==> src/rtl/fft_consts.sv <==
// fft_consts: shared constants, sample layout, loader state encoding and bit-reversal helper
// for the 1024-point FFT core.
package fft_consts;

    localparam int N_LOG2 = 10;
    localparam int DATA_W = 16;

    typedef struct packed {
        logic signed [DATA_W-1:0] r;
        logic signed [DATA_W-1:0] i;
    } complex_t;

    typedef logic [1:0] loader_state_t;

    localparam loader_state_t ST_LOAD      = 2'd0;
    localparam loader_state_t ST_ZERO_FILL = 2'd1;
    localparam loader_state_t ST_START     = 2'd2;
    localparam loader_state_t ST_WAIT_FFT  = 2'd3;

    // Reverses the low w bits of k; bits above w come back as zero.
    function automatic logic [31:0] bitrev(input logic [31:0] k, input int w);
        logic [31:0] r;
        r = '0;
        for (int b = 0; b < w; b++) r[b] = k[w-1-b];
        return r;
    endfunction

endpackage

==> src/rtl/fft_input_loader.sv <==
// fft_input_loader: loads one frame of N complex samples into FFT input RAM, zero-fills short frames,
// pulses fft_start and holds off input until fft_done. Define FFT_LOAD_BITREV_EN for bit-reversed addressing.
module fft_input_loader #(
    parameter int N_LOG2 = fft_consts::N_LOG2,
    parameter int DATA_W = fft_consts::DATA_W
) (
    input  logic                clk,
    input  logic                rst_n,
    input  logic                s_valid,
    output logic                s_ready,
    input  logic [2*DATA_W-1:0] s_data,
    input  logic                s_last,
    output logic                ram_en,
    output logic                ram_we,
    output logic [N_LOG2-1:0]   ram_addr,
    output logic [2*DATA_W-1:0] ram_din,
    output logic                fft_start,
    input  logic                fft_done,
    output logic                busy,
    output logic                err_short
);
    import fft_consts::*;

    localparam logic [N_LOG2-1:0] LAST = '1;

    loader_state_t     state;
    loader_state_t     state_next;
    logic [N_LOG2-1:0] count;
    logic              accept;
    logic              wr;
    logic              last_slot;

    function automatic logic [N_LOG2-1:0] addr_of(input logic [N_LOG2-1:0] k);
`ifdef FFT_LOAD_BITREV_EN
        return N_LOG2'(bitrev(32'(k), N_LOG2));
`else
        return k;
`endif
    endfunction

    // Gated by rst_n so the reset cycle itself shows not-ready and not-busy.
    assign s_ready   = rst_n && state == ST_LOAD;
    assign busy      = rst_n && state != ST_LOAD;
    assign accept    = s_valid && s_ready;
    assign wr        = accept || state == ST_ZERO_FILL;
    assign last_slot = count == LAST;

    always_comb begin
        state_next = state == ST_LOAD      ? (!accept ? ST_LOAD : last_slot ? ST_START : s_last ? ST_ZERO_FILL : ST_LOAD)
                   : state == ST_ZERO_FILL ? (last_slot ? ST_START : ST_ZERO_FILL)
                   : state == ST_START     ? ST_WAIT_FFT
                   :                         (fft_done ? ST_LOAD : ST_WAIT_FFT);
    end

    always_ff @(posedge clk) begin
        if (!rst_n) begin
            state     <= ST_LOAD;
            count     <= '0;
            ram_en    <= 1'b0;
            ram_we    <= 1'b0;
            ram_addr  <= '0;
            ram_din   <= '0;
            fft_start <= 1'b0;
            err_short <= 1'b0;
        end else begin
            state     <= state_next;
            ram_en    <= wr;
            ram_we    <= wr;
            fft_start <= state == ST_START;
            err_short <= accept && s_last && !last_slot;
            if (wr) begin
                ram_addr <= addr_of(count);
                ram_din  <= accept ? s_data : '0;
                count    <= count + N_LOG2'(1);
            end else if (state == ST_WAIT_FFT && fft_done) begin
                count    <= '0;
            end
        end
    end

endmodule

==> config.mk <==
export PLATFORM = ihp-sg13g2
export DESIGN_NAME = fft_input_loader
export DESIGN_NICKNAME = d
export VERILOG_FILES = /design/src/rtl/fft_consts.sv /design/src/rtl/fft_input_loader.sv
export SDC_FILE = /design/constraint.sdc
export NUM_CORES = 1
export LEC_CHECK = 0
export ABC_AREA = 1
export BUFFER_PORTS_ARGS = -buffer_cell sg13g2_buf_2
export CAP_MARGIN = 30
export CORE_ASPECT_RATIO = 0.5
export CORE_UTILIZATION = 45
export DETAILED_ROUTE_END_ITERATION = 10
export PLACE_DENSITY = 0.76
export SLEW_MARGIN = 30
export SYNTH_ARGS = -nofsm -noshare
export SYNTH_HDL_FRONTEND = slang
export SYNTH_SLANG_ARGS = --single-unit
==> constraint.sdc <==
create_clock -name clk -period 1.04 [get_ports clk]
set_input_delay 0.052 -clock clk [delete_from_list [all_inputs] [get_ports clk]]
set_output_delay 0.052 -clock clk [all_outputs]
set_load 0.01 [all_outputs]
## Word level (Yosys, flattened, before mapping)

Cells that the tools add are included.

- Add/subtract/negate cells: 1
- Multipliers: 0
- Divide/modulo/power cells: 0
- Order comparisons: 0
- Equal/unequal tests: 4
- Shift-type cells: 0
- Multiplexer cells: 11
- Bitwise logic cells: 0
- Reductions and logical operators: 11

Operators with widths:

| cell | number |
|---|---|
| 2-to-1 mux 32 bit | 1 |
| 2-to-1 mux 10 bit | 2 |
| 2-to-1 mux 2 bit | 7 |
| adder 10 x 1 -> 10 bit, second input constant | 1 |
| == test 10 bit, second input constant | 1 |
| logical AND 1 bit | 6 |
| == test 2 bit, second input constant | 2 |
| nonzero test 2 bit | 2 |
| == test 2 x 1 -> 1 bit, second input constant | 1 |
| logical NOT 2 bit | 1 |
| logical NOT 1 bit | 1 |
| logical OR 1 bit | 1 |
| 2-to-1 mux 1 bit | 1 |

- Flip-flop bits (word level): 57
- Latch bits: 0
- Bits in writable memories: 0
- Memory bits (read-only): 0
- Input bits: 37
- Word-level logic and storage cells: 34
- Memories kept: 0

## Depth between registers and ports, before layout

Gate-level depths: netlist of the first run.

- Word-level depth: 5
- Gate-level depth with buffers: 12
- Mapped depth without buffers: 10

## Least setup slack after synthesis of the first run

Ideal clock, no wire load.

- Path kind: reg2reg
- Start: register state[0]
- End: register count[1]
- Setup time: 126 ps
- Arrival: 864 ps
- Required time: 914 ps
- Path slack: 50 ps
- Cell stages (with the launch flop): 11
- Clock period less this slack: 990 ps
- Cell sequence: dfrbpq_1 -> nor3_2 -> nand2_2 -> inv_4 -> nor2_1 -> buf_4 -> inv_8 -> nor2_1 -> nor2_2 -> inv_1 -> nor3_2

- Word-level cells in the longest chain between the ends: 5
- Elaborated cells between the ends (all ways): 9
- Classes of those cells: eq/ne (2); mux (1); reduce/logical (6)

RTL lines:

| element | line | RTL |
|---|---|---|
| start, declared | fft_input_loader.sv:26 | `loader_state_t state;` |
| start signal, assigned | fft_input_loader.sv:66 | `state <= state_next;` |
| logical NOT 2 bit * | fft_input_loader.sv:42 | `assign s_ready = rst_n && state == ST_LOAD;` |
| logical AND 1 bit * | fft_input_loader.sv:42 |  |
| via s_ready | fft_input_loader.sv:10 | `output logic s_ready,` |
| logical AND 1 bit * | fft_input_loader.sv:44 | `assign accept = s_valid && s_ready;` |
| logical OR 1 bit * | fft_input_loader.sv:45 | `assign wr = accept \|\| state == ST_ZERO_FILL;` |
| 2-to-1 mux 10 bit or nonzero test 2 bit (tied branches) | -- |  |
| end signal, assigned | fft_input_loader.sv:74 | `count <= count + N_LOG2'(1);` |
| end, declared | fft_input_loader.sv:28 | `logic [N_LOG2-1:0] count;` |

The timed path passes the listed nets; every way through them passes the cells marked *.
A chain may end at the register's enable or synchronous reset.

## Worst setup path after layout of the first run

- Start: register state[1]
- End: register count[2]

- Word-level cells in the longest chain between the ends: 5
- Elaborated cells between the ends (all ways): 9
- Classes of those cells: eq/ne (2); mux (1); reduce/logical (6)

RTL lines:

| element | line |
|---|---|
| logical NOT 2 bit | fft_input_loader.sv:42 |
| logical AND 1 bit | fft_input_loader.sv:42 |
| logical AND 1 bit | fft_input_loader.sv:44 |
| logical OR 1 bit | fft_input_loader.sv:45 |
| 2-to-1 mux 10 bit or nonzero test 2 bit (tied branches) | -- |

Several ways; a longest one is shown, not always the timed one.

==> impl_metrics.tcl, run 1 <==
set metrics [dict create \
    cts_buffer_depth 2 \
    grt_pass1_wl_um 17300 \
    min_path_cells 4 \
    htreeDepth 4 \
    track_usage 0.0849 \
    diodes 0 \
    drt-initial-drc-count 253 \
    min_to "state[1]" \
    routed_wl_um 11700 \
    slew_violations 0 \
    clkLatencyLatePin_ps 290 \
    final_area_um2 7370 \
    ios 85 \
    antenna_found_initial 0 \
    ant_nets 0 \
    drt-wirelength-per-cell_um 24.5 \
    fin_skew_ps 5.23 \
    yosysWarnings 1 \
    wl_metal3_um 4040 \
    tns_ps -292 \
    core_area_um2 9540 \
    hp-start "fft_done" \
    dieWidth_um 176 \
    p_leak_nw 209 \
    rsz0062_at_grt "yes" \
    synth.most_common_cell "dfrbpq_1" \
    final_nets 511 \
    power_frac_comb 0.088 \
    drive_gt1_frac 0.313 \
    avgSynthCellArea_um2 18.6 \
    slew_headroom 0.923 \
    die_h_um 105 \
    tritoncts "built" \
    yosys_register_bits 57 \
    grt-ovfl-total 0 \
    drv_fanout 1 \
    gp_congestion 0.513 \
    areaGrowthSynthToFinish_pct 65.4 \
    drc 0 \
    timing.rr.end "count[2]" \
    instances_no_fill 479 \
    yosys-top-cells-area "dfrbpq_1 (63%), a22oi_1 (8.0%), nor2_1 (7.0%), a21oi_1 (3.9%), o21ai_1 (3.5%)" \
    r2r_cells 10 \
    wl_metal4_um 845 \
    fmax_mhz 903 \
    yosysTopAreaCell "dfrbpq_1" \
    synthCells 240 \
    worst-path-max-fanout 6 \
    internal_power_mw 5.72 \
    rows 18 \
    synthTopCellsByCount "dfrbpq_1 (57), nor2_1 (43), a22oi_1 (33), a21oi_1 (19)" \
    peakVddDrop_mv 8.22 \
    pwr-share-seq 0.455 \
    ys_types 23 \
    setup_ws_ps -67.2 \
    dpl_worst_slack_ps -23.3 \
    clk_pin_slew_ps 30 \
    status "finished with violations" \
    worstPathArrival_ps 1260 \
    hp-class "input pin to flop" \
    wl_metal2_um 6830 \
    cts-root-buf "buf_8" \
    p_sw_mw 1.20 \
    grt_max_degree 17 \
    setup_viol 9 \
    report.final.hold_viol_count 0 \
    yosysSeqAreaShare 0.627 \
    fin_crit_ps 1110 \
    power.density_nw_per_um2 940 \
    post_dp_cell_area_um2 5750 \
    rr_startpoint "state[1]" \
    netlist_area_um2 4450 \
    worst_hold_slack_ps 49.5 \
    taps 0 \
    violations "fanout limit, setup timing" \
    grt_pass1_vias 2495 \
    worst_setup_path_start_kind "flop" \
    port_buffers 84 \
    post_drt_via_cell_ratio 5.38 \
    dp.cells 401 \
    fin_crit_sh 1.06 \
    start_util 0.467 \
    swShare 0.174 \
    cap_violations 0 \
    vias 2578 \
    cts_made_buffers 17 \
    synth_top_area_frac 0.627 \
    dpl.hpwl_um 7230 \
    worstSetupEndpointType "flop" \
    worst-endpoint-required_ps 1200 \
    cts.sinks 57 \
    r2r_slack_ps -70 \
    synth_flop_cell "dfrbpq_1" \
    die_area_um2 18500 \
    power_frac_clock 0.457 \
    first_pass_iters 4 \
    tightestPinTransition_ps 194 \
    crit_type "flop to flop" \
]
-- cell usage in the layout (no fill, tap or decap) --
cell type	count
nor2_2	7
inv_2	2
nand2_2	8
dfrbpq_1	52
dlygate4sd3_1	33
buf_1	43
a21oi_1	18
nor3_2	7
a21oi_2	1
nand2_1	6
buf_2	90
buf_8	5
nand4_1	1
nor2_1	38
inv_1	22
inv_8	1
dfrbpq_2	5
a22oi_1	33
buf_16	16
o21ai_1	17
buf_4	5
and3_1	1
nor2b_1	2
inv_4	3
nand3_1	2
tiehi	57
nor3_1	4
-- critical path, cell delays in order (launching register included) --
cell and delay (ps):
dfrbpq_1 190, nor3_2 140, nand2_2 110, inv_4 60, nor2_2 60, buf_8 90, inv_8 30, nor2_2 40
nor2_2 90, inv_2 60, nor3_2 100
-- timing repair --
| action | CTS | global route |
|---|---|---|
| hold endpoints to repair | 33 | 0 |
| setup endpoints to repair | 37 | 47 |
| pin swaps | 2 | 21 |
| setup buffers | 1 | 20 |
| hold buffers | 33 | 0 |
| gates resized for setup | 7 | 30 |
-- registers in the layout, summed over array words and instances, names as in the netlist --
name,cells
ram_we,1
state,2
ram_addr,10
ram_din,32
err_short,1
count,10
fft_start,1
-- logic make-up after synthesis --
kind of cell	share of synthesized area
simple gates	0.146
buf+inv	0.0717
other cells	0.00163
flops	0.627
compound gates	0.154
-- cell type report --
class	instances	area, um2
clock buffers	17	749
clock inverters	7	38.1
fillers	363	2170
inverters	21	147
multi-input cells	145	1380
flip-flops and latches	57	2800
tie cells	57	414
repair buffers	175	1830
-- metal layers --
metal,GRT usage,part of all wire
Metal2,0.254,0.58
Metal3,0.105,0.35
Metal4,0.00256,0.072
Metal5,0,0
-- stage by stage --
step | util | power (mW)
6_report | 0.773 | 6.93
5_1_grt | 0.773 | 7.12
4_1_cts | 0.745 | 6.88
3_5_place_dp | 0.603 | 3.62
3_3_place_gp | 0.603 | 3.60
2_1_floorplan | - | 3.42
-- worst max path at each step --
stage	slack [ps]	cells past startpoint	start	endpoint
floorplan	50	10	state[0]	count[1]
global placement	30	8	state[0]	ram_din[28]
detailed placement	-20	8	count[2]	state[1]
CTS	-10	9	count[1]	count[9]
global route	-130	7	state[1]	count[5]
finish	-70	10	state[1]	count[2]
-- power by group through the flow --
stage	Combinational [mW]	Clock (mW)	Sequential, mW
detailed placement	0.449	0	3.17
CTS	0.533	3.20	3.15
finish	0.607	3.17	3.15
global route	0.665	3.30	3.16
global placement	0.437	0	3.17
floorplan	0.232	0	3.19
(Power assumes the default switching activity.)
==> run 2, diff against run 1 <==
--- a/config.mk
+++ b/config.mk
@@ -11,7 +11,9 @@
 export CORE_ASPECT_RATIO = 0.5
 export CORE_UTILIZATION = 45
 export DETAILED_ROUTE_END_ITERATION = 10
+export GPL_ROUTABILITY_DRIVEN = 0
 export PLACE_DENSITY = 0.76
+export RECOVER_POWER = 25
 export SLEW_MARGIN = 30
 export SYNTH_ARGS = -nofsm -noshare
 export SYNTH_HDL_FRONTEND = slang
==> run 2 against run 1 <==
Core utilization is 0.25 points lower; register-to-register slack hardly changed; critical path depth did not move; hold slack better by 0.52 ps; the flow still finishes with violations (fanout limit, setup timing); sequential power hardly changed.
==> impl_metrics.tcl, run 2 (synthesized netlist as in run 1, its figures left out) <==
set metrics [dict create \
    power_frac_comb 0.087 \
    tritoncts "built" \
    report.final.hold_viol_count 0 \
    cts.sinks 57 \
    grt_pass1_wl_um 17300 \
    antenna_found_initial 0 \
    fmax_mhz 897 \
    wl_metal3_um 4030 \
    grt.busiest_layer "Metal2" \
    use_metal2 0.254 \
    worstPathArrival_ps 1270 \
    htreeDepth 4 \
    areaGrowthSynthToFinish_pct 64.9 \
    worstSetupEndpointType "flop" \
    fin_crit_sh 1.07 \
    drv_fanout 1 \
    core_area_um2 9540 \
    worst_hold_slack_ps 50.1 \
    track_usage 0.0849 \
    cp-startpoint "state[1]" \
    cts-root-buf "buf_8" \
    drive_gt1_frac 0.286 \
    pwr-share-seq 0.455 \
    post_dp_cell_area_um2 5750 \
    diodes 0 \
    die_h_um 105 \
    status "finished with violations" \
    layout_commonest_cell "buf_2" \
    fin_util 0.770 \
    setup_ws_ps -74.7 \
    grt-ovfl-total 0 \
    start_util 0.467 \
    dp.cells 401 \
    cts_buffer_depth 2 \
    routed_wl_um 11700 \
    final_nets 511 \
    power_frac_clock 0.458 \
    setup_viol 14 \
    reg_top3 "ram_din x32, count x10, ram_addr x10" \
    worst-endpoint-required_ps 1190 \
    final_area_um2 7340 \
    dpl.hpwl_um 7230 \
    layout_common_cells "buf_2 (77), tiehi (57), buf_1 (56)" \
    tightestPinTransition_ps 202 \
    hp-class "input pin to flop" \
    drc 0 \
    worst-path-max-fanout 6 \
    dieWidth_um 176 \
    p_sw_mw 1.21 \
    wl_metal4_um 886 \
    top_register "ram_din" \
    first_pass_iters 4 \
    fin_crit_ps 1110 \
    wl_metal2_um 6790 \
    rows 18 \
    rr_startpoint "state[1]" \
    rsz0062_at_grt "yes" \
    drt-wirelength-per-cell_um 24.4 \
    cts_made_buffers 17 \
    dpl_worst_slack_ps -23.3 \
    internal_power_mw 5.72 \
    drt-initial-drc-count 273 \
    peakVddDrop_mv 8.22 \
    crit_type "flop to flop" \
    grt_use_metal4 0.00256 \
    port_buffers 84 \
    hp-start "fft_done" \
    die_area_um2 18500 \
    swShare 0.175 \
    ant_nets 0 \
    violations "fanout limit, setup timing" \
    grt_max_degree 17 \
    grt_pass1_vias 2495 \
    vias 2594 \
    ios 85 \
    globalRoutemetal3Util 0.105 \
    p_leak_nw 208 \
    slew_headroom 0.919 \
    worst_setup_path_start_kind "flop" \
    cap_violations 0 \
    taps 0 \
    instances_no_fill 479 \
    clkLatencyLatePin_ps 280 \
    post_drt_via_cell_ratio 5.42 \
    slew_violations 0 \
    power.density_nw_per_um2 943 \
    largest_register_ffs 32 \
    clk_pin_slew_ps 30 \
    fin_skew_ps 2.54 \
]
==> run 2: cell count changes in the layout (fill, tap and decap cells not counted) <==
cell / previous run / this run
buf_1: 43 / 56
buf_2: 90 / 77
==> run 2: repair_timing <==
item,CTS,global route
pin swaps,2,21
setup buffers,1,20
hold buffers,33,0
resized for setup,7,30
endpoints found under the setup margin,37,47
endpoints found under the hold margin,33,0
==> run 2: cell type report <==
cell class                      count  area (um2)
Clock buffer                       17         749
Sequential cell                    57        2800
Clock inverter                      7        38.1
Fill cell                         371        2190
Inverter                           21         147
Multi-Input combinational cell    145        1380
Tie cell                           57         414
Timing Repair Buffer              175        1810
==> run 2: final timing paths <==
path | slack (ps) | cells after the start | to
worst max-delay path | -70 | 10 | count[2]
worst min-delay path | 50 | 4 | state[1]
worst max register to register | -70 | 10 | count[2]
worst min register to register | 290 | 2 | ram_addr[1]
==> run 2: per-stage QoR <==
stage               total power [mW]  setup TNS, ps
floorplan                       3.42              0
global placement                3.60              0
detailed placement              3.62           -126
CTS                             6.88          -14.6
global route                    7.12          -3080
finish                          6.93           -315
==> run 2: power groups by stage <==
stage                     Combinational (mW)  Sequential [mW]  Clock, mW
after detailed placement               0.449             3.17          0
final                                  0.604             3.15       3.17
after global placement                 0.437             3.17          0
after CTS                              0.533             3.15       3.20
after global routing                   0.660             3.16       3.30
after floorplan                        0.232             3.19          0
==> run 2: routing by layer <==
layer	vias up	share of wire
Metal4	0	0.076
Metal2	1181	0.58
Metal3	130	0.34
Metal5	-	0
Metal1	1283	-
==> run 2: worst max-delay path: stages (launching register included) <==
cell and delay, ps:
dfrbpq_1 190, nor3_2 140, nand2_2 110, inv_4 50
nor2_2 60, buf_8 100, inv_8 30, nor2_2 40
nor2_2 90, inv_2 60, nor3_2 110
